Note: the PDK is modified. The flow below ran on ASAP7 with modified .lib files, in which the cells' delays, pin capacitances and power were randomly rescaled. The results are therefore not those of the original ASAP7. The other PDK files (.lef, .gds, wire RC) are unchanged.

<file path="src/rtl/csr_pkg.sv">
// Shared CSR address map and decode helpers for the RV32I machine-mode CSR file,
// used by the CSR file, the decoder and the hazard unit.
package csr_pkg;

  localparam logic [11:0] CSR_MCYCLE       = 12'hB00;
  localparam logic [11:0] CSR_MCYCLEH      = 12'hB80;
  localparam logic [11:0] CSR_MINSTRET     = 12'hB02;
  localparam logic [11:0] CSR_MINSTRETH    = 12'hB82;
  localparam logic [11:0] CSR_CYCLE        = 12'hC00;
  localparam logic [11:0] CSR_CYCLEH       = 12'hC80;
  localparam logic [11:0] CSR_INSTRET      = 12'hC02;
  localparam logic [11:0] CSR_INSTRETH     = 12'hC82;
  localparam logic [11:0] CSR_MHARTID      = 12'hF14;
  localparam logic [11:0] CSR_SCRATCH_BASE = 12'h7C0;

  // Scratch window is the 64-entry block at 0x7C0; only the first n entries exist.
  function automatic logic scratch_hit(input logic [11:0] addr, input int unsigned n);
    return (addr[11:6] == CSR_SCRATCH_BASE[11:6]) && (32'(addr[5:0]) < n);
  endfunction

  // Only the machine-mode names are writable; user-mode shadows and mhartid are read-only.
  function automatic logic csr_writable(input logic [11:0] addr, input int unsigned n);
    return scratch_hit(addr, n) ||
           (addr inside {CSR_MCYCLE, CSR_MCYCLEH, CSR_MINSTRET, CSR_MINSTRETH});
  endfunction

endpackage

</file>
<file path="src/rtl/csr_file_if.sv">
// CSR file bus: EX-stage read port, WB-stage write port and the retire strobe.
interface csr_file_if;

  logic [11:0] csr_rd_addr_EX;
  logic [31:0] csr_rd_data_EX;
  logic        csr_illegal_EX;
  logic        csr_wb_en_WB;
  logic [11:0] csr_wb_addr_WB;
  logic [31:0] csr_wb_WB;
  logic        retire_WB;

  modport master (
    output csr_rd_addr_EX, csr_wb_en_WB, csr_wb_addr_WB, csr_wb_WB, retire_WB,
    input  csr_rd_data_EX, csr_illegal_EX
  );

  modport slave (
    input  csr_rd_addr_EX, csr_wb_en_WB, csr_wb_addr_WB, csr_wb_WB, retire_WB,
    output csr_rd_data_EX, csr_illegal_EX
  );

endinterface

</file>
<file path="src/rtl/csr_counter64.sv">
// 64-bit CSR counter written as two 32-bit halves; a half-write wins over the
// increment and the carry between halves is dropped in that cycle.
module csr_counter64 (
  input  logic        clk,
  input  logic        rst_n,
  input  logic        inc,
  input  logic        wr_lo,
  input  logic        wr_hi,
  input  logic [31:0] wdata,
  output logic [63:0] value
);

  logic [32:0] lo_sum;
  logic [31:0] hi_sum;

  always_comb begin
    lo_sum = {1'b0, value[31:0]} + {32'b0, inc};
    hi_sum = value[63:32] + {31'b0, lo_sum[32]};
  end

  // NOTE: sequential state uses <= so every flop samples pre-edge values.
  always_ff @(posedge clk or negedge rst_n) begin
    if (!rst_n) begin
      value <= '0;
    end else if (wr_lo) begin
      value[31:0] <= wdata;
    end else if (wr_hi) begin
      value <= {wdata, lo_sum[31:0]};
    end else begin
      value <= {hi_sum, lo_sum[31:0]};
    end
  end

endmodule

</file>
<file path="src/rtl/csr_file.sv">
// Machine-mode CSR file: scratch bank, mcycle/minstret and mhartid.
// Build option CSR_BYPASS_EN forwards a same-cycle WB write to the EX read port.
module csr_file
  import csr_pkg::*;
#(
  parameter int unsigned NUM_SCRATCH = 8,
  parameter logic [31:0] HART_ID     = 32'd0
) (
  input logic       clk,
  input logic       rst_n,
  csr_file_if.slave bus
);

  logic [31:0] scratch [NUM_SCRATCH];
  logic [63:0] mcycle;
  logic [63:0] minstret;
  logic        wr_scratch;

  assign wr_scratch = bus.csr_wb_en_WB && scratch_hit(bus.csr_wb_addr_WB, NUM_SCRATCH);

  // NOTE: scratch is architectural state that must read 0 after reset, so it
  // is a reset flop bank rather than a RAM.
  always_ff @(posedge clk or negedge rst_n) begin
    if (!rst_n) begin
      for (int i = 0; i < NUM_SCRATCH; i++) scratch[i] <= '0;
    end else if (wr_scratch) begin
      for (int i = 0; i < NUM_SCRATCH; i++)
        if (bus.csr_wb_addr_WB[5:0] == 6'(i)) scratch[i] <= bus.csr_wb_WB;
    end
  end

  csr_counter64 u_mcycle (
    .clk   (clk),
    .rst_n (rst_n),
    .inc   (1'b1),
    .wr_lo (bus.csr_wb_en_WB && bus.csr_wb_addr_WB == CSR_MCYCLE),
    .wr_hi (bus.csr_wb_en_WB && bus.csr_wb_addr_WB == CSR_MCYCLEH),
    .wdata (bus.csr_wb_WB),
    .value (mcycle)
  );

  csr_counter64 u_minstret (
    .clk   (clk),
    .rst_n (rst_n),
    .inc   (bus.retire_WB),
    .wr_lo (bus.csr_wb_en_WB && bus.csr_wb_addr_WB == CSR_MINSTRET),
    .wr_hi (bus.csr_wb_en_WB && bus.csr_wb_addr_WB == CSR_MINSTRETH),
    .wdata (bus.csr_wb_WB),
    .value (minstret)
  );

  // NOTE: both outputs get defaults first so no path through the block infers a latch.
  always_comb begin
    bus.csr_rd_data_EX = '0;
    bus.csr_illegal_EX = 1'b0;
    if (scratch_hit(bus.csr_rd_addr_EX, NUM_SCRATCH)) begin
      for (int i = 0; i < NUM_SCRATCH; i++)
        if (bus.csr_rd_addr_EX[5:0] == 6'(i)) bus.csr_rd_data_EX = scratch[i];
    end else begin
      case (bus.csr_rd_addr_EX)
        CSR_MCYCLE,    CSR_CYCLE:    bus.csr_rd_data_EX = mcycle[31:0];
        CSR_MCYCLEH,   CSR_CYCLEH:   bus.csr_rd_data_EX = mcycle[63:32];
        CSR_MINSTRET,  CSR_INSTRET:  bus.csr_rd_data_EX = minstret[31:0];
        CSR_MINSTRETH, CSR_INSTRETH: bus.csr_rd_data_EX = minstret[63:32];
        CSR_MHARTID:                 bus.csr_rd_data_EX = HART_ID;
        default:                     bus.csr_illegal_EX = 1'b1;
      endcase
    end
`ifdef CSR_BYPASS_EN
    // Read-only shadows fail csr_writable, so they always return stored state.
    if (bus.csr_wb_en_WB && bus.csr_wb_addr_WB == bus.csr_rd_addr_EX &&
        csr_writable(bus.csr_wb_addr_WB, NUM_SCRATCH))
      bus.csr_rd_data_EX = bus.csr_wb_WB;
`else
    // Without forwarding the hazard unit stalls EX on a CSR RAW hazard.
`endif
  end

endmodule

</file>
<file path="src/flat_wrapper.sv">
// flat-port wrapper written by rule: the top's interface ports become plain ports
module csr_file_flat import csr_pkg::*;
#(
  parameter int unsigned NUM_SCRATCH = 8,
  parameter logic [31:0] HART_ID     = 32'd0
)
  (clk, rst_n, bus_csr_rd_addr_EX, bus_csr_wb_en_WB, bus_csr_wb_addr_WB, bus_csr_wb_WB, bus_retire_WB, bus_csr_rd_data_EX, bus_csr_illegal_EX);
  csr_file_if bus_i ();
  input logic clk;
  input logic rst_n;
  input wire logic [$bits(bus_i.csr_rd_addr_EX)-1:0] bus_csr_rd_addr_EX;
  input wire logic [$bits(bus_i.csr_wb_en_WB)-1:0] bus_csr_wb_en_WB;
  input wire logic [$bits(bus_i.csr_wb_addr_WB)-1:0] bus_csr_wb_addr_WB;
  input wire logic [$bits(bus_i.csr_wb_WB)-1:0] bus_csr_wb_WB;
  input wire logic [$bits(bus_i.retire_WB)-1:0] bus_retire_WB;
  output wire logic [$bits(bus_i.csr_rd_data_EX)-1:0] bus_csr_rd_data_EX;
  output wire logic [$bits(bus_i.csr_illegal_EX)-1:0] bus_csr_illegal_EX;
  assign bus_i.csr_rd_addr_EX = bus_csr_rd_addr_EX;
  assign bus_i.csr_wb_en_WB = bus_csr_wb_en_WB;
  assign bus_i.csr_wb_addr_WB = bus_csr_wb_addr_WB;
  assign bus_i.csr_wb_WB = bus_csr_wb_WB;
  assign bus_i.retire_WB = bus_retire_WB;
  assign bus_csr_rd_data_EX = bus_i.csr_rd_data_EX;
  assign bus_csr_illegal_EX = bus_i.csr_illegal_EX;
  csr_file #(.NUM_SCRATCH(NUM_SCRATCH), .HART_ID(HART_ID)) u_core (.clk(clk), .rst_n(rst_n), .bus(bus_i));
endmodule
</file>
<file path="config.mk">
export PLATFORM = asap7
export DESIGN_NAME = csr_file_flat
export DESIGN_NICKNAME = d
export VERILOG_FILES = /design/src/rtl/csr_pkg.sv /design/src/rtl/csr_file_if.sv /design/src/rtl/csr_counter64.sv /design/src/rtl/csr_file.sv /design/src/flat_wrapper.sv
export SDC_FILE = /design/constraint.sdc
export NUM_CORES = 1
export LEC_CHECK = 0
export ABC_AREA = 1
export BUFFER_PORTS_ARGS = -buffer_cell BUFx2_ASAP7_75t_R
export CAP_MARGIN = 0
export CORE_AREA = 1 1 24.6 29.5
export CORNER = TC
export CTS_BUF_LIST = BUFx8_ASAP7_75t_R
export CTS_CLUSTER_SIZE = 25
export DETAILED_ROUTE_END_ITERATION = 8
export DIE_AREA = 0 0 25.6 30.5
export PLACE_DENSITY = 0.77
export SYNTH_ARGS = -nofsm -noshare
export SYNTH_HDL_FRONTEND = slang
export SYNTH_SLANG_ARGS = --single-unit
export TC_NLDM_LIB_FILES = /design/modified/asap7sc7p5t_AO_RVT_TT_nldm_211120.lib /design/modified/asap7sc7p5t_INVBUF_RVT_TT_nldm_220122.lib /design/modified/asap7sc7p5t_OA_RVT_TT_nldm_211120.lib /design/modified/asap7sc7p5t_SIMPLE_RVT_TT_nldm_211120.lib /design/modified/asap7sc7p5t_SEQ_RVT_TT_nldm_220123.lib
</file>
<file path="constraint.sdc">
# times in ps, capacitances in fF
create_clock -name clk -period 280 [get_ports clk]
set_input_delay 28 -clock clk [delete_from_list [all_inputs] [get_ports clk]]
set_output_delay 28 -clock clk [all_outputs]
set_load 0.5 [all_outputs]
</file>
<file path="asap7_excerpts/config.mk">
# Some lines of asap7/config.mk
# The design's config.mk overrides what is set with ?=.
export DONT_USE_CELLS          = *x1p*_ASAP7* *xp*_ASAP7*
export DONT_USE_CELLS          += SDF* ICG*
export MIN_ROUTING_LAYER       ?= M2
export MIN_CLK_ROUTING_LAYER   ?= M4
export MAX_ROUTING_LAYER       ?= M7
</file>
<file path="asap7_excerpts/tech.lef">
# Some lines of asap7/lef/asap7_tech_1x_201209.lef
LAYER M1
  TYPE ROUTING ;
  DIRECTION VERTICAL ;
  PITCH 0.036 ;
  WIDTH 0.018 ;
END M1
LAYER M2
  TYPE ROUTING ;
  DIRECTION HORIZONTAL ;
  WIDTH 0.018 ;
  PITCH 0.045 0.036 ;
END M2
LAYER M3
  TYPE ROUTING ;
  DIRECTION VERTICAL ;
  PITCH 0.036 ;
  WIDTH 0.018 ;
END M3
LAYER M4
  TYPE ROUTING ;
  DIRECTION HORIZONTAL ;
  PITCH 0.048 ;
  WIDTH 0.024 ;
END M4
LAYER M5
  TYPE ROUTING ;
  DIRECTION VERTICAL ;
  PITCH 0.048 ;
  WIDTH 0.024 ;
END M5
LAYER M6
  TYPE ROUTING ;
  DIRECTION HORIZONTAL ;
  PITCH 0.064 ;
  WIDTH 0.032 ;
END M6
LAYER M7
  TYPE ROUTING ;
  DIRECTION VERTICAL ;
  PITCH 0.064 ;
  WIDTH 0.032 ;
  TYPE ROUTING ;
  DIRECTION VERTICAL ;
END M7
# Some lines of asap7/lef/asap7sc7p5t_28_R_1x_220121a.lef
SITE asap7sc7p5t
  CLASS CORE ;
  SIZE 0.054 BY 0.270 ;
END asap7sc7p5t
</file>
<file path="asap7_excerpts/setRC.tcl">
# Some lines of asap7/setRC.tcl
# kohm/um and fF/um, for estimates until the routed wires are extracted.
set_layer_rc -layer M2 -resistance 4.62311E-02 -capacitance 1.84542E-01
set_layer_rc -layer M3 -resistance 3.63251E-02 -capacitance 1.53955E-01
set_layer_rc -layer M4 -resistance 2.03083E-02 -capacitance 1.89434E-01
set_layer_rc -layer M5 -resistance 1.93005E-02 -capacitance 1.71593E-01
set_layer_rc -layer M6 -resistance 1.18619E-02 -capacitance 1.76146E-01
set_layer_rc -layer M7 -resistance 1.25311E-02 -capacitance 1.47030E-01
set_wire_rc -signal -resistance 3.23151E-02 -capacitance 1.73323E-01
set_wire_rc -clock -resistance 5.13971E-02 -capacitance 1.44549E-01
</file>
<file path="asap7_excerpts/modified/cells.lib">
/* modified .lib: these are not the original PDK's values */
/* An excerpt, not the whole library; the values are the modified ones that the flow read. Cells:
   for some kinds of gate, the type with the most total area after synthesis of run 1. It also
   covers part of the worst setup path after synthesis of run 1. Delay tables are given for some
   arcs of that path, cut to the rows and columns near its slews and loads. Of an arc's conditions,
   only those that set its delay on the path are kept. The other tables are samples, cut to their
   first index points. All files have the units and conditions of the first. Other cells, attributes
   and tables are omitted. */
/* /design/modified/asap7sc7p5t_AO_RVT_TT_nldm_211120.lib (modified) */
library (asap7sc7p5t_AO_RVT_TT_nldm_211120) {
  delay_model : table_lookup;
  capacitive_load_unit (1,ff);
  leakage_power_unit : "1pW";
  time_unit : "1ps";
  voltage_unit : "1V";
  input_threshold_pct_fall : 50;
  input_threshold_pct_rise : 50;
  nom_voltage : 0.7;
  output_threshold_pct_fall : 50;
  output_threshold_pct_rise : 50;
  slew_lower_threshold_pct_fall : 10;
  slew_lower_threshold_pct_rise : 10;
  slew_upper_threshold_pct_fall : 90;
  slew_upper_threshold_pct_rise : 90;
  lu_table_template (delay_template_7x7_x1) {
    variable_1 : input_net_transition;
    variable_2 : total_output_net_capacitance;
  }
  cell (AO21x1_ASAP7_75t_R) {
    area : 0.08748;
    leakage_power () {
      value : 149.24;
    }
    pin (Y) {
      direction : output;
      function : "(A1 * A2) + (B)";
      timing () {
        related_pin : "A1";
        timing_sense : positive_unate;
        timing_type : combinational;
        cell_rise (delay_template_7x7_x1) {
          index_1 ("5, 10");
          index_2 ("0.72, 1.44, 2.88");
          values ( \
            "11.2751, 13.4881, 17.5094", \
            "12.0243, 14.2362, 18.2538" \
          );
        }
      }
    }
    pin (A1) {
      direction : input;
      capacitance : 0.539344;
      rise_capacitance : 0.539344;
      fall_capacitance : 0.531055;
    }
    pin (A2) {
      direction : input;
      capacitance : 0.552919;
      rise_capacitance : 0.552919;
      fall_capacitance : 0.552522;
    }
    pin (B) {
      direction : input;
      capacitance : 0.553615;
      rise_capacitance : 0.547575;
      fall_capacitance : 0.553615;
    }
  }
}
/* /design/modified/asap7sc7p5t_INVBUF_RVT_TT_nldm_220122.lib (modified) */
library (asap7sc7p5t_INVBUF_RVT_TT_nldm_211120) {
  lu_table_template (delay_template_7x7_x1) {
    variable_1 : input_net_transition;
    variable_2 : total_output_net_capacitance;
  }
  cell (BUFx2_ASAP7_75t_R) {
    area : 0.0729;
    leakage_power () {
      value : 188.268;
    }
    pin (Y) {
      direction : output;
      function : "A";
      timing () {
        related_pin : "A";
        timing_sense : positive_unate;
        timing_type : combinational;
        cell_rise (delay_template_7x7_x1) {
          index_1 ("5, 10");
          index_2 ("1.44, 2.88, 5.76");
          values ( \
            "12.5115, 14.9611, 19.3753", \
            "13.8249, 16.223, 20.7181" \
          );
        }
      }
    }
    pin (A) {
      direction : input;
      capacitance : 0.443452;
      rise_capacitance : 0.443452;
      fall_capacitance : 0.443411;
    }
  }
  cell (INVx1_ASAP7_75t_R) {
    area : 0.04374;
    leakage_power () {
      value : 109.48;
    }
    pin (Y) {
      direction : output;
      function : "!A";
    }
    pin (A) {
      direction : input;
      capacitance : 0.415352;
      rise_capacitance : 0.415352;
      fall_capacitance : 0.415163;
    }
  }
  cell (INVx2_ASAP7_75t_R) {
    area : 0.05832;
    pin (Y) {
      direction : output;
      function : "!A";
      timing () {
        related_pin : "A";
        timing_sense : negative_unate;
        timing_type : combinational;
        cell_fall (delay_template_7x7_x1) {
          index_1 ("10, 20");
          index_2 ("2.88, 5.76");
          values ( \
            "7.08435, 10.4466", \
            "9.34373, 13.0368" \
          );
        }
      }
    }
    pin (A) {
      direction : input;
      capacitance : 0.799183;
      rise_capacitance : 0.799183;
      fall_capacitance : 0.798379;
    }
  }
}
/* /design/modified/asap7sc7p5t_OA_RVT_TT_nldm_211120.lib (modified) */
library (asap7sc7p5t_OA_RVT_TT_nldm_211120) {
  lu_table_template (delay_template_7x7_x1) {
    variable_1 : input_net_transition;
    variable_2 : total_output_net_capacitance;
  }
  power_lut_template (power_template_7x7_x1) {
    variable_1 : input_transition_time;
    variable_2 : total_output_net_capacitance;
  }
  cell (OA21x2_ASAP7_75t_R) {
    area : 0.10206;
    pin (Y) {
      direction : output;
      function : "(A1 * B) + (A2 * B)";
      timing () {
        related_pin : "B";
        timing_sense : positive_unate;
        timing_type : combinational;
        when : "(A1 * !A2)";
        cell_rise (delay_template_7x7_x1) {
          index_1 ("5, 10, 20");
          index_2 ("1.44, 2.88, 5.76");
          values ( \
            "13.9474, 16.3011, 20.3838", \
            "14.6839, 17.0365, 21.1281", \
            "16.1487, 18.4976, 22.5817" \
          );
        }
      }
    }
    pin (A1) {
      direction : input;
      capacitance : 0.454841;
      rise_capacitance : 0.448659;
      fall_capacitance : 0.454841;
    }
    pin (A2) {
      direction : input;
      capacitance : 0.479611;
      rise_capacitance : 0.478818;
      fall_capacitance : 0.479611;
    }
    pin (B) {
      direction : input;
      capacitance : 0.469576;
      rise_capacitance : 0.469576;
      fall_capacitance : 0.463391;
    }
  }
  cell (OAI21x1_ASAP7_75t_R) {
    area : 0.11664;
    leakage_power () {
      value : 287.174;
    }
    pin (Y) {
      direction : output;
      function : "(!A1 * !A2) + (!B)";
      internal_power () {
        related_pin : "B";
        when : "(!A1 * A2)";
        rise_power (power_template_7x7_x1) {
          index_1 ("5, 10");
          index_2 ("0.72, 1.44");
          values ( \
            "0.197209, 0.199327", \
            "0.191465, 0.195301" \
          );
        }
      }
    }
    pin (A1) {
      direction : input;
      capacitance : 0.912168;
      rise_capacitance : 0.912168;
      fall_capacitance : 0.899581;
    }
    pin (A2) {
      direction : input;
      capacitance : 0.781048;
      rise_capacitance : 0.781048;
      fall_capacitance : 0.780986;
    }
    pin (B) {
      direction : input;
      capacitance : 1.02557;
      rise_capacitance : 1.02381;
      fall_capacitance : 1.02557;
    }
  }
}
/* /design/modified/asap7sc7p5t_SIMPLE_RVT_TT_nldm_211120.lib (modified) */
library (asap7sc7p5t_SIMPLE_RVT_TT_nldm_211120) {
  lu_table_template (delay_template_7x7_x1) {
    variable_1 : input_net_transition;
    variable_2 : total_output_net_capacitance;
  }
  power_lut_template (power_template_7x7_x1) {
    variable_1 : input_transition_time;
    variable_2 : total_output_net_capacitance;
  }
  cell (AND3x1_ASAP7_75t_R) {
    area : 0.08748;
    leakage_power () {
      value : 109.828;
    }
    pin (Y) {
      direction : output;
      function : "(A * B * C)";
      timing () {
        related_pin : "A";
        timing_sense : positive_unate;
        timing_type : combinational;
        cell_rise (delay_template_7x7_x1) {
          index_1 ("5, 10, 20");
          index_2 ("0.72, 1.44, 2.88");
          values ( \
            "23.8745, 27.9973, 35.0481", \
            "25.2869, 29.4613, 36.4311", \
            "28.411, 32.4653, 39.5038" \
          );
        }
      }
    }
    pin (A) {
      direction : input;
      capacitance : 0.424624;
      rise_capacitance : 0.424153;
      fall_capacitance : 0.424624;
    }
    pin (B) {
      direction : input;
      capacitance : 0.398171;
      rise_capacitance : 0.398171;
      fall_capacitance : 0.389593;
    }
    pin (C) {
      direction : input;
      capacitance : 0.397649;
      rise_capacitance : 0.397649;
      fall_capacitance : 0.388279;
    }
  }
  cell (NAND2x1_ASAP7_75t_R) {
    area : 0.08748;
    leakage_power () {
      value : 135.029;
    }
    pin (Y) {
      direction : output;
      function : "(!A) + (!B)";
      timing () {
        related_pin : "B";
        timing_sense : negative_unate;
        timing_type : combinational;
        cell_rise (delay_template_7x7_x1) {
          index_1 ("10, 20");
          index_2 ("0.72, 1.44, 2.88, 5.76");
          values ( \
            "6.91016, 8.95465, 12.9488, 20.8027", \
            "9.04971, 11.4103, 15.403, 23.2223" \
          );
        }
      }
      internal_power () {
        related_pin : "B";
        rise_power (power_template_7x7_x1) {
          index_1 ("5, 10, 20");
          index_2 ("0.72, 1.44, 2.88");
          values ( \
            "0.186139, 0.193544, 0.199541", \
            "0.178816, 0.184618, 0.191328", \
            "0.171572, 0.175986, 0.182673" \
          );
        }
      }
    }
    pin (A) {
      direction : input;
      capacitance : 0.960478;
      rise_capacitance : 0.960478;
      fall_capacitance : 0.925352;
    }
    pin (B) {
      direction : input;
      capacitance : 0.960621;
      rise_capacitance : 0.959178;
      fall_capacitance : 0.960621;
    }
  }
  cell (NAND2x2_ASAP7_75t_R) {
    area : 0.1458;
    pin (Y) {
      direction : output;
      function : "(!A) + (!B)";
      timing () {
        related_pin : "B";
        timing_sense : negative_unate;
        timing_type : combinational;
        cell_rise (delay_template_7x7_x1) {
          index_1 ("10, 20, 40");
          index_2 ("2.88, 5.76, 11.52");
          values ( \
            "9.07508, 13.0712, 20.9573", \
            "11.5051, 15.505, 23.3567", \
            "15.3996, 20.4558, 28.568" \
          );
        }
      }
    }
    pin (A) {
      direction : input;
      capacitance : 1.86439;
      rise_capacitance : 1.86439;
      fall_capacitance : 1.79211;
    }
    pin (B) {
      direction : input;
      capacitance : 1.97833;
      rise_capacitance : 1.977;
      fall_capacitance : 1.97833;
    }
  }
  cell (NOR2x1_ASAP7_75t_R) {
    area : 0.08748;
    leakage_power () {
      value : 107.502;
    }
    pin (Y) {
      direction : output;
      function : "(!A * !B)";
    }
    pin (A) {
      direction : input;
      capacitance : 0.841142;
      rise_capacitance : 0.809544;
      fall_capacitance : 0.841142;
    }
    pin (B) {
      direction : input;
      capacitance : 0.854431;
      rise_capacitance : 0.854431;
      fall_capacitance : 0.852356;
    }
  }
  cell (NOR2x2_ASAP7_75t_R) {
    area : 0.1458;
    pin (Y) {
      direction : output;
      function : "(!A * !B)";
      timing () {
        related_pin : "B";
        timing_sense : negative_unate;
        timing_type : combinational;
        cell_fall (delay_template_7x7_x1) {
          index_1 ("20, 40, 80");
          index_2 ("1.44, 2.88, 5.76");
          values ( \
            "11.6858, 14.7956, 19.8164", \
            "15.2639, 19.5441, 26.0794", \
            "20.1526, 25.8829, 34.931" \
          );
        }
      }
    }
    pin (A) {
      direction : input;
      capacitance : 1.62186;
      rise_capacitance : 1.56462;
      fall_capacitance : 1.62186;
    }
    pin (B) {
      direction : input;
      capacitance : 1.7227;
      rise_capacitance : 1.7227;
      fall_capacitance : 1.71656;
    }
  }
  cell (OR3x1_ASAP7_75t_R) {
    area : 0.08748;
    leakage_power () {
      value : 150.155;
    }
    pin (Y) {
      direction : output;
      function : "(A) + (B) + (C)";
      timing () {
        related_pin : "A";
        timing_sense : positive_unate;
        timing_type : combinational;
        cell_rise (delay_template_7x7_x1) {
          index_1 ("5, 10");
          index_2 ("0.72, 1.44");
          values ( \
            "14.5021, 17.8378", \
            "16.3286, 19.658" \
          );
        }
      }
    }
    pin (A) {
      direction : input;
      capacitance : 0.597424;
      rise_capacitance : 0.597424;
      fall_capacitance : 0.595306;
    }
    pin (B) {
      direction : input;
      capacitance : 0.558593;
      rise_capacitance : 0.54716;
      fall_capacitance : 0.558593;
    }
    pin (C) {
      direction : input;
      capacitance : 0.558881;
      rise_capacitance : 0.546383;
      fall_capacitance : 0.558881;
    }
  }
  cell (TIEHIx1_ASAP7_75t_R) {
    area : 0.04374;
    leakage_power () {
      value : 1.46431;
    }
    pin (H) {
      direction : output;
      function : "1";
    }
  }
  cell (XNOR2x2_ASAP7_75t_R) {
    area : 0.16038;
    pin (Y) {
      direction : output;
      function : "(A * B) + (!A * !B)";
      timing () {
        related_pin : "B";
        timing_sense : negative_unate;
        timing_type : combinational;
        when : "!A";
        cell_fall (delay_template_7x7_x1) {
          index_1 ("10, 20");
          index_2 ("1.44, 2.88");
          values ( \
            "42.7357, 47.0803", \
            "45.8858, 50.2596" \
          );
        }
      }
    }
    pin (A) {
      direction : input;
      capacitance : 0.982382;
      rise_capacitance : 0.978077;
      fall_capacitance : 0.982382;
    }
    pin (B) {
      direction : input;
      capacitance : 0.949751;
      rise_capacitance : 0.949751;
      fall_capacitance : 0.844128;
    }
  }
  cell (XOR2x2_ASAP7_75t_R) {
    area : 0.16038;
    leakage_power () {
      value : 244.081;
    }
    pin (Y) {
      direction : output;
      function : "(A * !B) + (!A * B)";
    }
    pin (A) {
      direction : input;
      capacitance : 0.930045;
      rise_capacitance : 0.847538;
      fall_capacitance : 0.930045;
    }
    pin (B) {
      direction : input;
      capacitance : 0.981751;
      rise_capacitance : 0.981751;
      fall_capacitance : 0.97398;
    }
  }
}
/* /design/modified/asap7sc7p5t_SEQ_RVT_TT_nldm_220123.lib (modified) */
library (asap7sc7p5t_SEQ_RVT_TT_nldm_220123) {
  lu_table_template (delay_template_7x7) {
    variable_1 : input_net_transition;
    variable_2 : total_output_net_capacitance;
  }
  power_lut_template (passive_power_template_7x1) {
    variable_1 : input_transition_time;
  }
  cell (DFFASRHQNx1_ASAP7_75t_R) {
    area : 0.37908;
    leakage_power () {
      value : 314.525;
    }
    pin (QN) {
      direction : output;
      function : "IQN";
      timing () {
        related_pin : "CLK";
        timing_sense : non_unate;
        timing_type : rising_edge;
        cell_rise (delay_template_7x7) {
          index_1 ("5, 10");
          index_2 ("1.44, 2.88, 5.76");
          values ( \
            "60.4257, 69.5517, 84.6463", \
            "62.2693, 71.4015, 86.4971" \
          );
        }
      }
    }
    pin (CLK) {
      direction : input;
      capacitance : 0.384206;
      rise_capacitance : 0.384206;
      fall_capacitance : 0.38271;
      internal_power () {
        when : "(!D * !RESETN * !SETN * !QN)";
        rise_power (passive_power_template_7x1) {
          index_1 ("5, 10, 20");
          values ( \
            "0.205601, 0.203363, 0.199606" \
          );
        }
      }
    }
    pin (D) {
      direction : input;
      capacitance : 0.466194;
      rise_capacitance : 0.466194;
      fall_capacitance : 0.463767;
    }
    pin (RESETN) {
      direction : input;
      capacitance : 0.614026;
      rise_capacitance : 0.614026;
      fall_capacitance : 0.611979;
    }
    pin (SETN) {
      direction : input;
      capacitance : 0.895944;
      rise_capacitance : 0.894109;
      fall_capacitance : 0.895944;
    }
    ff (IQN,IQNN) {
      clear : "!SETN";
      clocked_on : "CLK";
      next_state : "!D";
      preset : "!RESETN";
    }
  }
}
</file>
(results with the modified .lib)
After elaboration in Yosys (flattened, before gate mapping). Cells that the tools add are included. W data, S select, Z words.

$add $sub $neg: 4. Order comparisons: 2. Eq/ne operators: 29. Mux-type cells: 16. Reductions and logical operators: 22.

Operators by type and width (number): $mux W32 (11); $eq A12 B12 Y1 const B (13); $mux W64 (2); $pmux W32 S4 (1); $add A32 B1 Y32 (2); $eq A6 B3 Y1 const B (8); $add A32 B1 Y33 (1); $add A32 B1 Y33 const B (1); $eq A6 B2 Y1 const B (4); $reduce_and A2 Y1 (8); $eq A6 B1 Y1 const B (2); $eq A6 B5 Y1 const B (2); $logic_not A6 Y1 (2); $lt A6 B4 Y1 const B (2); $reduce_or A9 Y1 (1); $reduce_or A2 Y1 (4); $logic_and A1 B1 Y1 (7); $mux W1 (2).

Bits in registers: 384. Bits of input ports: 60. Output and inout port bits: 33. Word-level logic and storage cells: 85.

Depth between registers and ports, before layout. Gate-level depths: netlist of run 1.

Depth after elaboration: 10. Gate-level depth with buffers: 14. Mapped depth without buffers: 14.

Cells and area by module. Synthesis of run 1 repeated with hierarchy kept, for this count alone.

Cell total of the unflattened synthesis: 3185. Area, all modules: 408.619 µm².

Modules (own cells, without submodules): csr_file (times used 1, cells an instance 1861, area each 248.939 µm², sequential area each 97.044 µm²); csr_counter64 (times used 2, cells an instance 662, area each 79.840 µm², sequential area each 24.261 µm²).

Worst setup path after synthesis of run 1. Ideal clock, no wire load.

Path type: register -> register. Start point: register u_core.u_mcycle.value[0]. End point: register u_core.u_mcycle.value[25]. Setup time: 19.5 ps. Arrival: 260.3 ps. Data required time: 260.5 ps. Path slack: 0.2 ps. Cell stages (with the launch flop): 12. Buffers on the path: 0. Clock period less this slack: 279.8 ps. Cell sequence: DFFASRHQNx1 -> NOR2x2 -> NAND3x2 -> NOR2x2 -> NAND2x2 -> INVx1 -> NAND2x2 -> INVx2 -> NAND2x1 -> XNOR2x2 -> NAND2x1 -> OA21x2.

Word-level cells in the longest chain between the ends: 3.

Ends and longest elaborated chain: start, declared (RTL line csr_counter64.sv:10) `output logic [63:0] value`; start signal, assigned (RTL line csr_counter64.sv:26) `value[31:0] <= wdata;`; start signal, assigned (RTL line csr_counter64.sv:28) `value <= {wdata, lo_sum[31:0]};`; start signal, assigned (RTL line csr_counter64.sv:30) `value <= {hi_sum, lo_sum[31:0]};`; $add A32 B1 Y33 (RTL line csr_counter64.sv:17) `lo_sum = {1'b0, value[31:0]} + {32'b0, inc};`; $mux W64 (RTL line csr_counter64.sv:27) `end else if (wr_hi) begin`; $mux W32 (RTL line csr_counter64.sv:25) `end else if (wr_lo) begin`.

No other way between the ends. A chain may end at the register's enable or synchronous reset.

Final worst setup path of run 1.
Start point: input bus_csr_rd_addr_EX[4]. End point: output bus_csr_rd_data_EX[7].

Word-level cells in the longest chain between the ends: 10. Elaborated cells on any way between the ends: 32. Classes of those cells: order compare: 1; eq/ne: 15; mux: 10; reduce/logical: 6.

Ends and longest elaborated chain: start, declared (RTL line flat_wrapper.sv:11) `input wire logic [$bits(bus_i.csr_rd_addr_EX)-1:0] bus_csr_rd_addr_EX;`; $logic_not A6 Y1 (RTL line csr_file.sv:58) `if (bus.csr_rd_addr_EX[5:0] == 6'(i)) bus.csr_rd_data_EX = scratch[i];`; $mux W32 (8 in a row) (RTL line csr_file.sv:58); $mux W32 * (RTL line csr_file.sv:56) `if (scratch_hit(bus.csr_rd_addr_EX, NUM_SCRATCH)) begin`; end, declared (RTL line flat_wrapper.sv:16) `output wire logic [$bits(bus_i.csr_rd_data_EX)-1:0] bus_csr_rd_data_EX;`.

Every way passes the cells marked *; elsewhere a longest branch is shown, timed or not.

Cells and area after synthesis of run 1, for the excerpt's cell types.
Cells by type: DFFASRHQNx1 (number 384, total area 145.567 µm²); NAND2x1 (number 468, total area 40.941 µm²); OAI21x1 (number 336, total area 39.191 µm²); INVx1 (number 507, total area 22.176 µm²); AO21x1 (number 201, total area 17.583 µm²); NOR2x1 (number 191, total area 16.709 µm²); BUFx2 (number 99, total area 7.217 µm²); OA21x2 (number 48, total area 4.899 µm²); AND3x1 (number 51, total area 4.461 µm²); OR3x1 (number 30, total area 2.624 µm²); XOR2x2 (number 12, total area 1.925 µm²); NOR2x2 (number 11, total area 1.604 µm²); NAND2x2 (number 9, total area 1.312 µm²); INVx2 (number 20, total area 1.166 µm²); XNOR2x2 (number 4, total area 0.642 µm²); TIEHIx1 (number 1, total area 0.044 µm²); other types (27) (number 413, total area 55.550 µm²); all cells (number 2785, total area 363.611 µm²).

Cell delays on the worst setup path before layout of run 1. Ideal clock, no wire load.

Path type: register -> register. Clock arrival at the launching flip-flop: 0.0 ps.

Arcs: DFFASRHQNx1 (pins CLK to QN, edge in and out rise to rise, input transition 0.0 ps, fanout 4, output load 3.98 fF, arc delay 73.5 ps, arrival at the output 73.5 ps); NOR2x2 (pins A to Y, edge in and out rise to fall, input transition 51.9 ps, fanout 3, output load 3.94 fF, arc delay 26.3 ps, arrival at the output 99.8 ps); NAND3x2 (pins A to Y, edge in and out fall to rise, input transition 27.6 ps, fanout 5, output load 4.35 fF, arc delay 16.3 ps, arrival at the output 116.2 ps); NOR2x2 (pins B to Y, edge in and out rise to fall, input transition 22.7 ps, fanout 3, output load 3.90 fF, arc delay 17.3 ps, arrival at the output 133.4 ps); NAND2x2 (pins B to Y, edge in and out fall to rise, input transition 19.9 ps, fanout 8, output load 6.62 fF, arc delay 16.7 ps, arrival at the output 150.1 ps); INVx1 (pins A to Y, edge in and out rise to fall, input transition 25.0 ps, fanout 2, output load 2.94 fF, arc delay 14.5 ps, arrival at the output 164.6 ps); NAND2x2 (pins B to Y, edge in and out fall to rise, input transition 17.6 ps, fanout 4, output load 3.57 fF, arc delay 11.9 ps, arrival at the output 176.5 ps); INVx2 (pins A to Y, edge in and out rise to fall, input transition 17.2 ps, fanout 3, output load 3.18 fF, arc delay 9.1 ps, arrival at the output 185.6 ps); NAND2x1 (pins B to Y, edge in and out fall to rise, input transition 10.3 ps, fanout 3, output load 2.15 fF, arc delay 11.0 ps, arrival at the output 196.6 ps); XNOR2x2 (pins B to Y, edge in and out rise to fall, input transition 18.2 ps, fanout 1, output load 0.96 fF, arc delay 43.9 ps, arrival at the output 240.4 ps); NAND2x1 (pins B to Y, edge in and out fall to rise, input transition 13.1 ps, fanout 1, output load 0.47 fF, arc delay 6.8 ps, arrival at the output 247.3 ps); OA21x2 (pins B to Y, edge in and out rise to rise, input transition 9.3 ps, fanout 1, output load 0.47 fF, arc delay 13.0 ps, arrival at the output 260.3 ps).

Arrival: 260.3 ps. Data required time: 260.5 ps. Path slack: 0.2 ps.

(results with the modified .lib)
==> results of run 1 <==
logic make-up (layout without fill, tap and decap cells):
group / count (synthesis) / in the layout
and+or+nand+nor: 876 / 876
AOI/OAI and AO/OA: 829 / 829
buffers and inverters: 678 / 1037
DFF: 384 / 384
xor gates and xnor gates: 17 / 17
other: 1 / 384
worst register-to-register path, stage by stage, from the launching register on:
cell and delay [ps]:
DFFASRHQNx1 69, NOR2x2 23, NAND3x2 15, NOR2x2 18, NAND2x2 16, NOR2x2 20, NAND2x2 14, NOR2x2 23
BUFx6f 19, NAND3x1 11, OAI22x1 9, INVx1 5, OA21x2 12
worst paths after layout:
kind,start,end,slack [ps]
max,bus_csr_rd_addr_EX[4],bus_csr_rd_data_EX[7],6
max in group asynchronous,rst_n,u_core.scratch[243]$_DFFE_PN0P_,158
min,bus_csr_wb_WB[24],u_core.scratch[184]$_DFFE_PN0P_,2
min in group asynchronous,rst_n,u_core.u_mcycle.value[62]$_DFFE_PN0N_,7
min reg2reg,u_core.scratch[193]$_DFFE_PN0P_,u_core.scratch[193]$_DFFE_PN0P_,57
max reg2reg,u_core.u_mcycle.value[1]$_DFF_PN0_,u_core.u_mcycle.value[39]$_DFFE_PN0N_,7
synthesized netlist by cell type (all sizes together), types with 18 or more instances:
| master | n |
|---|---|
| AND2 | 31 |
| AND3 | 51 |
| AO21 | 201 |
| AO221 | 27 |
| AO32 | 18 |
| AOI21 | 41 |
| BUF | 149 |
| DFFASRHQN | 384 |
| INV | 529 |
| NAND2 | 477 |
| NAND3 | 50 |
| NOR2 | 202 |
| OA21 | 48 |
| OAI21 | 336 |
| OAI22 | 127 |
| OR3 | 30 |
layout make-up:
type                    count  share of cell area (%)
multi-input cells        1722                    43.1
flip-flops and latches    384                    34.4
repair buffers            422                    8.87
inverters                 529                    5.56
tie cells                 384                    3.97
clock buffers              51                    2.11
well taps                 210                    1.45
clock inverters            35                   0.483
repair_timing:
item	4_1_cts	5_1_grt
setup endpoints to repair	1	27
hold buffers	75	0
pin swaps	0	7
setup buffers	1	9
hold endpoints to repair	219	0
gates resized for setup	0	7
metal layers:
metal	share of wire [%]	up-vias	track usage [%]
M6	0.13	0	0
M7	0	-	0
M1	-	10002	-
M2	28	15757	34.2
M5	4.0	10	4.10
M4	15	326	3.90
M3	52	2416	34.5
through the flow:
step	worst slack [ps]	power (mW)	instance area, sq um	utilization (%)
2_1_floorplan	0.205	1.13	380	-
3_3_place_gp	7.45	1.24	405	60.7
3_5_place_dp	1.77	1.25	405	60.7
4_1_cts	1.46	2.20	422	63.2
5_1_grt	0.617	2.29	423	63.4
6_report	6.34	2.22	423	63.4
power by group through the flow:
stage               Sequential [mW]  Clock, mW  Combinational (mW)
finish                        0.879      0.959               0.380
global route                  0.881       1.01               0.399
CTS                           0.880      0.952               0.369
detailed placement            0.894          0               0.352
global placement              0.894          0               0.348
floorplan                     0.909          0               0.216
flip-flops by register name, summed over array words and instances, names as in the netlist:
signal	cells
u_core.scratch	256
u_core.u_mcycle.value	64
u_core.u_minstret.value	64
cells in the final DEF (no fill, tap or decap), types with 48 or more instances in the layout:
cell         instances
NAND2x1            467
OA21x2              48
BUFx3              204
NOR2x1             190
AND3x1              50
BUFx2              166
DFFASRHQNx1        384
AO21x1             201
INVx1              518
TIEHIx1            384
BUFx6f              52
OAI22x1            127
OAI21x1            336
BUFx8               51
==> flow_summary.json, run 1 <==
{
  "synth_xor_area_share_pct": 0.754,
  "core-area_sq_um": 667,
  "ant_nets": 0,
  "period_share_pct": 97.7,
  "nets": 3553,
  "cp.depth": 11,
  "wl_microns": 10200,
  "cap_violations": 0,
  "row_count": 105,
  "multi_input_area_sq_um": 182,
  "ys_types": 43,
  "crit_fanout": 13,
  "wl_m3_microns": 5340,
  "critPathCaptureType": "output pin",
  "die-area_sq_um": 781,
  "rr_worst_depth": 12,
  "first_global_vias": 25924,
  "crit_required_ps": 252,
  "critPathSlowestCell": "AND3x1",
  "ys_ff_latch": 384,
  "crit_chain": "BUFx2 > NOR2x2 > AND3x1 > NAND2x1 > INVx2 > NAND2x1 > BUFx3 > OAI22x1 > NOR2x1 > NAND2x1 > BUFx2",
  "synth.yosys.seq_area_share_pct": 40.0,
  "chipWidth_microns": 25.6,
  "diodes": 0,
  "outcome": "completed",
  "synth_compound_area_share_pct": 26.5,
  "slew_viol_final": 0,
  "async_reset_ff_share_pct": 100,
  "wl_m4_microns": 1560,
  "grt.overflow.total": 0,
  "ys_warn_count": 1,
  "path_delay_family": "simple AND/OR/NAND/NOR gates",
  "setup_violations": 0,
  "drt-initial-drc-count": 639,
  "worst_path_most_repeated_cell": "NAND2x1",
  "holdWs_ps": 2.17,
  "hold_viol": 0,
  "htreeDepth": 2,
  "drcViolationCount": 0,
  "seq_power_share_pct": 39.6,
  "syn_area_sq_um": 364,
  "dieHeight_microns": 30.5,
  "grt_usage_pct": 15.8,
  "root_buffer": "BUFx8",
  "hold_class": "in -> reg",
  "drt-pass1-iter-count": 4,
  "cts_sinks": 384,
  "gp_congestion": 0.652,
  "synth_simple_gate_area_share_pct": 22.8,
  "wire_per_inst_microns": 2.73,
  "power_frac_comb_pct": 17.1,
  "power_density_nw_per_um2": 5250,
  "pwr-share-clk_pct": 43.2,
  "dpl.hpwl_microns": 7590,
  "layout-drive-gt1-share_pct": 18.8,
  "synth_ff_type": "DFFASRHQNx1",
  "via_per_inst": 7.63,
  "p_int_mw": 1.40,
  "via_count": 28511,
  "synthAdderAreaFrac_pct": 0,
  "startpoint_type": "primary input",
  "port_buffers": 92,
  "synth_comb_area_leader": "compound AO/OA/AOI/OAI gates",
  "maxSlewHeadroom_pct": 27.2,
  "irDropWorstVdd_mv": 3.23,
  "wirelength_m2_microns": 2890,
  "cts_buffers": 50,
  "max_freq_ghz": 3.65,
  "p_switching_mw": 0.817,
  "fin_worst_skew_ps": 5.67,
  "clk_path_buf_depth": 3,
  "clock_latency_ps": 63,
  "clk_pin_slew_worst_paths_ps": 10,
  "p_leak_nw": 567,
  "fillers": 3404,
  "grt_max_degree": 67,
  "ys_top_cells_by_area": "DFFASRHQNx1, NAND2x1, OAI21x1",
  "area_growth_pct": 16.3,
  "path_class": "in -> out",
  "seq_area_sq_um": 146,
  "yosysTopAreaCell": "DFFASRHQNx1",
  "crit_buf_inv": 4,
  "rsz0062_at_grt": "false",
  "fin_tns_setup_ps": 0,
  "crit_arrival_ps": 246,
  "tightest_slew_ps": 233,
  "max_stage_delay_ps": 51,
  "p_sw_share_pct": 36.8,
  "grt_pass1_wl_microns": 15000,
  "period_minus_slack_ps": 274,
  "syn_inst": 2785,
  "fin_cells": 3737,
  "place_inst": 3566,
  "synth.avg_cell_area_sq_um": 0.131,
  "cts_tree": "built",
  "whs_path_depth": 5,
  "ios": 93,
  "initial_core_util_pct": 54.5,
  "synth_top_cell_area_share_pct": 40.0
}
(Power assumes the default switching activity.)
==> inputs of run 2 (changes only) <==
--- a/config.mk
+++ b/config.mk
@@ -11,6 +11,7 @@
 export CORE_AREA = 1 1 24.6 29.5
 export CORNER = TC
 export CTS_BUF_LIST = BUFx8_ASAP7_75t_R
+export CTS_CLUSTER_DIAMETER = 40
 export CTS_CLUSTER_SIZE = 25
 export DETAILED_ROUTE_END_ITERATION = 8
 export DIE_AREA = 0 0 25.6 30.5
==> constraint.sdc (replaced) <==
# times in ps, capacitances in fF
create_clock -name clk -period 230 [get_ports clk]
set_input_delay 23 -clock clk [delete_from_list [all_inputs] [get_ports clk]]
set_output_delay 23 -clock clk [all_outputs]
set_load 0.5 [all_outputs]
(results with the modified .lib)
==> run 2 against run 1 <==
Compared with the run above: the run now ends with setup timing unresolved; clock power down 23%; final area grew 8.9%; combinational power is 39% higher; count of clock-buffer cells in the layout decreased by 32; critical endpoint is now u_core.u_minstret.value[21]$_DFF_PN0_.
==> flow_summary.json, run 2 (synthesis results as in run 1) <==
{
  "outcome": "finished with violations",
  "violations": "setup timing",
  "r2r-start": "u_core.u_minstret.value[2]$_DFF_PN0_",
  "drt-initial-drc-count": 744,
  "wire_per_inst_microns": 2.65,
  "crit_required_ps": 273,
  "grt_usage_pct": 16.3,
  "dieHeight_microns": 30.5,
  "htreeDepth": 1,
  "cp.depth": 11,
  "maxSlewHeadroom_pct": 48.0,
  "clock_latency_ps": 62,
  "diodes": 0,
  "chipWidth_microns": 25.6,
  "ios": 93,
  "fin_ws_ps": -28.8,
  "worst_path_most_repeated_cell": "NAND2x2",
  "slew_viol_final": 0,
  "regMostFlops": "u_core.scratch",
  "grt_max_degree": 58,
  "rsz0062_at_grt": "true",
  "rr_worst_depth": 11,
  "path_class": "reg -> reg",
  "layout-drive-gt1-share_pct": 28.1,
  "r2r_slack_ps": -29,
  "wl_microns": 10700,
  "via_per_inst": 7.47,
  "crit_chain": "INVx1 > NAND2x2 > NOR2x2 > BUFx6f > AND2x4 > NAND2x2 > NOR3x2 > NAND3x1 > OR2x2 > AO21x1 > NAND2x1",
  "hold_class": "in -> reg",
  "cts_buffers": 19,
  "p_total_mw": 2.33,
  "cts_tree": "built",
  "ant_nets": 0,
  "grt.overflow.total": 0,
  "largest_reg_flops": 256,
  "cap_violations": 0,
  "die-area_sq_um": 781,
  "port_buffers": 92,
  "initial_core_util_pct": 54.5,
  "fin_worst_skew_ps": 6.11,
  "tightest_slew_ps": 167,
  "setup_violations": 127,
  "min_to": "u_core.u_mcycle.value[25]$_DFF_PN0_",
  "period_share_pct": 113,
  "whs_path_depth": 4,
  "crit_arrival_ps": 302,
  "hp-start": "bus_csr_wb_WB[25]",
  "p_leak_nw": 694,
  "fin_cells": 4051,
  "max_stage_delay_ps": 67,
  "crit_buf_inv": 2,
  "nets": 3902,
  "row_count": 105,
  "crit_fanout": 4,
  "startpoint_type": "flip-flop",
  "first_global_vias": 27209,
  "path_delay_family": "simple AND/OR/NAND/NOR gates",
  "cts_sinks": 384,
  "via_count": 30257,
  "layout_common_cells": "BUFx3, INVx1, NAND2x1",
  "power_density_nw_per_um2": 5050,
  "final_common_cell": "BUFx3",
  "clk_path_buf_depth": 3,
  "grt_pass1_wl_microns": 15600,
  "area_growth_pct": 26.6,
  "reg2reg_to": "u_core.u_minstret.value[21]$_DFF_PN0_",
  "gp_congestion": 0.675,
  "drt-pass1-iter-count": 4,
  "core-area_sq_um": 667,
  "hold_viol": 0,
  "critPathSlowestCell": "DFFASRHQNx1",
  "drcViolationCount": 0,
  "critPathCaptureType": "flip-flop",
  "irDropWorstVdd_mv": 4.07,
  "dpl.hpwl_microns": 8070,
  "root_buffer": "BUFx8",
  "max_freq_ghz": 3.86,
  "reg.largest.list": "u_core.scratch x256, u_core.u_mcycle.value x64, u_core.u_minstret.value x64",
  "clk_pin_slew_worst_paths_ps": 20,
  "fin_util_pct": 69.0,
  "place_inst": 3807,
  "period_minus_slack_ps": 259
}
[run 2: cell types whose count changed in the layout (fill, tap and decap cells not counted), sizes merged]
cell,before,now
INV,564,530
BUF,473,820
CKINVDC,0,1
[run 2: where the power goes]
group	internal [mW]	switching, mW
sequential	1.03	0.0263
clock	0.190	0.549
combinational	0.186	0.341
total	1.41	0.916
[run 2: worst max path at each step]
stage	startpoint	end	slack, ps
2_1_floorplan	u_core.u_mcycle.value[0]$_DFF_PN0_	u_core.u_mcycle.value[61]$_DFFE_PN0N_	-42
3_3_place_gp	u_core.u_minstret.value[0]$_DFF_PN0_	u_core.u_minstret.value[30]$_DFF_PN0_	-20
3_5_place_dp	u_core.u_mcycle.value[26]$_DFF_PN0_	u_core.u_mcycle.value[46]$_DFFE_PN0N_	-26
4_1_cts	u_core.u_mcycle.value[0]$_DFF_PN0_	u_core.u_mcycle.value[63]$_DFFE_PN0N_	-23
5_1_grt	u_core.u_mcycle.value[0]$_DFF_PN0_	u_core.u_mcycle.value[39]$_DFFE_PN0N_	-34
6_report	u_core.u_minstret.value[2]$_DFF_PN0_	u_core.u_minstret.value[21]$_DFF_PN0_	-29
[run 2: final cells by class]
cell class | instances | area, sq um
multi-input cells | 1722 | 188
fillers | 3204 | 207
clock inverters | 1 | 0.437
flip-flops and latches | 384 | 146
repair inverters | 1 | 0.117
well taps | 210 | 6.12
inverters | 529 | 24.1
repair buffers | 801 | 76.0
clock buffers | 19 | 3.32
tie cells | 384 | 16.8
[run 2: routing by layer]
| metal | global-route usage [%] | wire, microns |
|---|---|---|
| M2 | 35.4 | 2880 |
| M6 | 0.00811 | 5 |
| M3 | 35.8 | 5680 |
| M4 | 4.24 | 1820 |
| M7 | 0.356 | 15 |
| M5 | 3.31 | 332 |
[run 2: worst reg2reg max path, stage delays in order, from the launching register on]
cell and delay (ps):
DFFASRHQNx1 67, INVx1 15, NAND2x2 8, NOR2x2 19
BUFx6f 20, AND2x4 21, NAND2x2 9, NOR3x2 21
NAND3x1 14, OR2x2 26, AO21x1 15, NAND2x1 7
[run 2: metrics by stage]
stage | instance area, sq um | setup WS (ps) | hold WS (ps) | setup TNS, ps
after floorplan | 382 | -41.8 | 0.356 | -2123
after global placement | 431 | -19.9 | 23.2 | -1190
after detailed placement | 431 | -25.8 | 22.9 | -1571
after CTS | 451 | -22.6 | 0.0445 | -1485
after global routing | 460 | -34.0 | 0.161 | -2797
final | 460 | -28.8 | 2.29 | -2091
[run 2: repair_timing]
item | in CTS | in global routing
hold buffers | 100 | 1
pin swaps | 144 | 131
resized for setup | 94 | 71
endpoints found under the hold margin | 268 | 1
gates cloned | 1 | 3
setup endpoints to repair | 132 | 138
setup buffers | 58 | 74
==> inputs of run 3 (changes only) <==
--- a/config.mk
+++ b/config.mk
@@ -16,7 +16,9 @@
 export DETAILED_ROUTE_END_ITERATION = 8
 export DIE_AREA = 0 0 25.6 30.5
 export PLACE_DENSITY = 0.77
+export SKIP_CTS_REPAIR_TIMING = 1
 export SYNTH_ARGS = -nofsm -noshare
 export SYNTH_HDL_FRONTEND = slang
 export SYNTH_SLANG_ARGS = --single-unit
 export TC_NLDM_LIB_FILES = /design/modified/asap7sc7p5t_AO_RVT_TT_nldm_211120.lib /design/modified/asap7sc7p5t_INVBUF_RVT_TT_nldm_220122.lib /design/modified/asap7sc7p5t_OA_RVT_TT_nldm_211120.lib /design/modified/asap7sc7p5t_SIMPLE_RVT_TT_nldm_211120.lib /design/modified/asap7sc7p5t_SEQ_RVT_TT_nldm_220123.lib
+export TNS_END_PERCENT = 100
(results with the modified .lib)
==> run 3 against run 2 <==
Compared with the run above: the run still ends with setup timing unresolved; non-clock buffer count is 23 lower; critical path type unchanged; routed wire length hardly changed; final area is 0.38% lower; register-to-register slack hardly changed; sequential power hardly changed; worst setup slack worse by 0.66 ps; final cell count is 0.57% lower; count of clock-buffer cells in the layout stayed put.
==> flow_summary.json, run 3 (synthesis results as in run 1) <==
{
  "place_inst": 3807,
  "worst_path_most_repeated_cell": "NOR2x2",
  "holdWs_ps": 1.17,
  "pwr-share-clk_pct": 31.8,
  "port_buffers": 92,
  "final_common_cell": "INVx1",
  "reg.largest.list": "u_core.scratch x256, u_core.u_mcycle.value x64, u_core.u_minstret.value x64",
  "area_growth_pct": 26.1,
  "path_delay_family": "simple AND/OR/NAND/NOR gates",
  "seq_area_sq_um": 146,
  "crit_chain": "NOR2x2 > NAND3x2 > NOR2x2 > NAND2x2 > BUFx4f > OR3x1 > BUFx3 > OAI21x1 > AO21x1 > OA21x2",
  "rsz0062_at_grt": "true",
  "cts_buffers": 19,
  "p_switching_mw": 0.915,
  "drt-pass1-iter-count": 5,
  "layout-drive-gt1-share_pct": 27.7,
  "cts_sinks": 384,
  "drcViolationCount": 0,
  "cts_tree": "built",
  "use_m2_pct": 34.1,
  "fin_ws_ps": -29.5,
  "regMostFlops": "u_core.scratch",
  "max_stage_delay_ps": 75,
  "core-area_sq_um": 667,
  "violations": "setup timing",
  "use_m3_pct": 34.7,
  "multi_input_area_sq_um": 188,
  "maxSlewHeadroom_pct": 48.3,
  "grt-busiest-layer": "M3",
  "max_freq_ghz": 3.85,
  "wl_microns": 10700,
  "fin_worst_skew_ps": 6.95,
  "clk_pin_slew_worst_paths_ps": 22,
  "root_buffer": "BUFx8",
  "critPathCaptureType": "flip-flop",
  "critPathSlowestCell": "DFFASRHQNx1",
  "via_per_inst": 7.48,
  "grt_pass1_wl_microns": 15000,
  "htreeDepth": 1,
  "fin_cells": 4028,
  "fillers": 3226,
  "p_leak_nw": 686,
  "fin_area_sq_um": 459,
  "hold_class": "in -> reg",
  "ios": 93,
  "place_area_sq_um": 431,
  "row_count": 105,
  "clock_latency_ps": 63,
  "grt_max_degree": 59,
  "crit_arrival_ps": 301,
  "setup_violations": 132,
  "largest_reg_flops": 256,
  "p_sw_share_pct": 39.4,
  "startpoint_type": "flip-flop",
  "layout_common_cells": "INVx1, BUFx3, NAND2x1",
  "crit_fanout": 5,
  "irDropWorstVdd_mv": 4.08,
  "tightest_slew_ps": 165,
  "p_total_mw": 2.32,
  "first_global_vias": 26349,
  "p_int_mw": 1.41,
  "outcome": "finished with violations",
  "clk_path_buf_depth": 3,
  "die-area_sq_um": 781,
  "initial_core_util_pct": 54.5,
  "diodes": 0,
  "period_share_pct": 113,
  "power_density_nw_per_um2": 5070,
  "cap_violations": 0,
  "crit_required_ps": 272,
  "hold_viol": 0,
  "dieHeight_microns": 30.5,
  "wire_per_inst_microns": 2.67,
  "drt-initial-drc-count": 780,
  "period_minus_slack_ps": 260,
  "grt.overflow.total": 0,
  "dpl.hpwl_microns": 8070,
  "gp_congestion": 0.675,
  "grt_usage_pct": 15.6,
  "slew_viol_final": 0,
  "chipWidth_microns": 25.6,
  "fin_util_pct": 68.7,
  "crit_buf_inv": 2,
  "path_class": "reg -> reg",
  "ant_nets": 0,
  "seq_power_share_pct": 45.6,
  "power_frac_comb_pct": 22.6,
  "via_count": 30138,
  "nets": 3879,
  "m4_usage_pct": 3.34
}
## run 3: routing by layer
metal / wire length, microns / vias up
M1: - / 10606
M2: 2920 / 16527
M3: 5670 / 2692
M4: 1760 / 289
M5: 343 / 14
M6: 6 / 10
M7: 36 / -
## run 3: final timing paths
| kind | endpoint | slack (ps) | depth (start not counted) | start |
|---|---|---|---|---|
| max | u_core.u_mcycle.value[19]$_DFF_PN0_ | -30 | 10 | u_core.u_mcycle.value[1]$_DFF_PN0_ |
| min | u_core.scratch[181]$_DFFE_PN0P_ | 1 | 5 | bus_csr_wb_WB[21] |
| max reg2reg | u_core.u_mcycle.value[19]$_DFF_PN0_ | -30 | 10 | u_core.u_mcycle.value[1]$_DFF_PN0_ |
| min reg2reg | u_core.scratch[196]$_DFFE_PN0P_ | 57 | 3 | u_core.scratch[196]$_DFFE_PN0P_ |
| max in group asynchronous | u_core.u_mcycle.value[7]$_DFF_PN0_ | 154 | 5 | rst_n |
| min in group asynchronous | u_core.u_minstret.value[53]$_DFFE_PN0N_ | 5 | 5 | rst_n |
## run 3: worst min-delay path: stages
cell	delay, ps
BUFx2	11
BUFx2	16
BUFx2	19
OAI21x1	8
INVx1	4
## run 3: cell type report
type	count	area share, %
clock buffer	19	0.725
clock inverter	1	0.0954
inverter	529	5.26
multi-input combinational	1722	41.1
sequential	384	31.7
tap	210	1.34
tie	384	3.66
timing repair buffer	778	16.1
timing repair inverter	1	0.0191
## run 3: power by group through the flow
stage               Clock (mW)  Sequential, mW  Combinational (mW)
floorplan                    0            1.11               0.265
global placement             0            1.09               0.463
detailed placement           0            1.09               0.469
CTS                      0.729            1.06               0.472
global route             0.780            1.06               0.548
finish                   0.739            1.06               0.526
## run 3: through the flow
step	worst slack [ps]	setup TNS, ps
floorplan	-41.8	-2123
CTS	-31.0	-1976
detailed placement	-25.8	-1571
finish	-29.5	-1988
global placement	-19.9	-1190
global route	-35.1	-2823
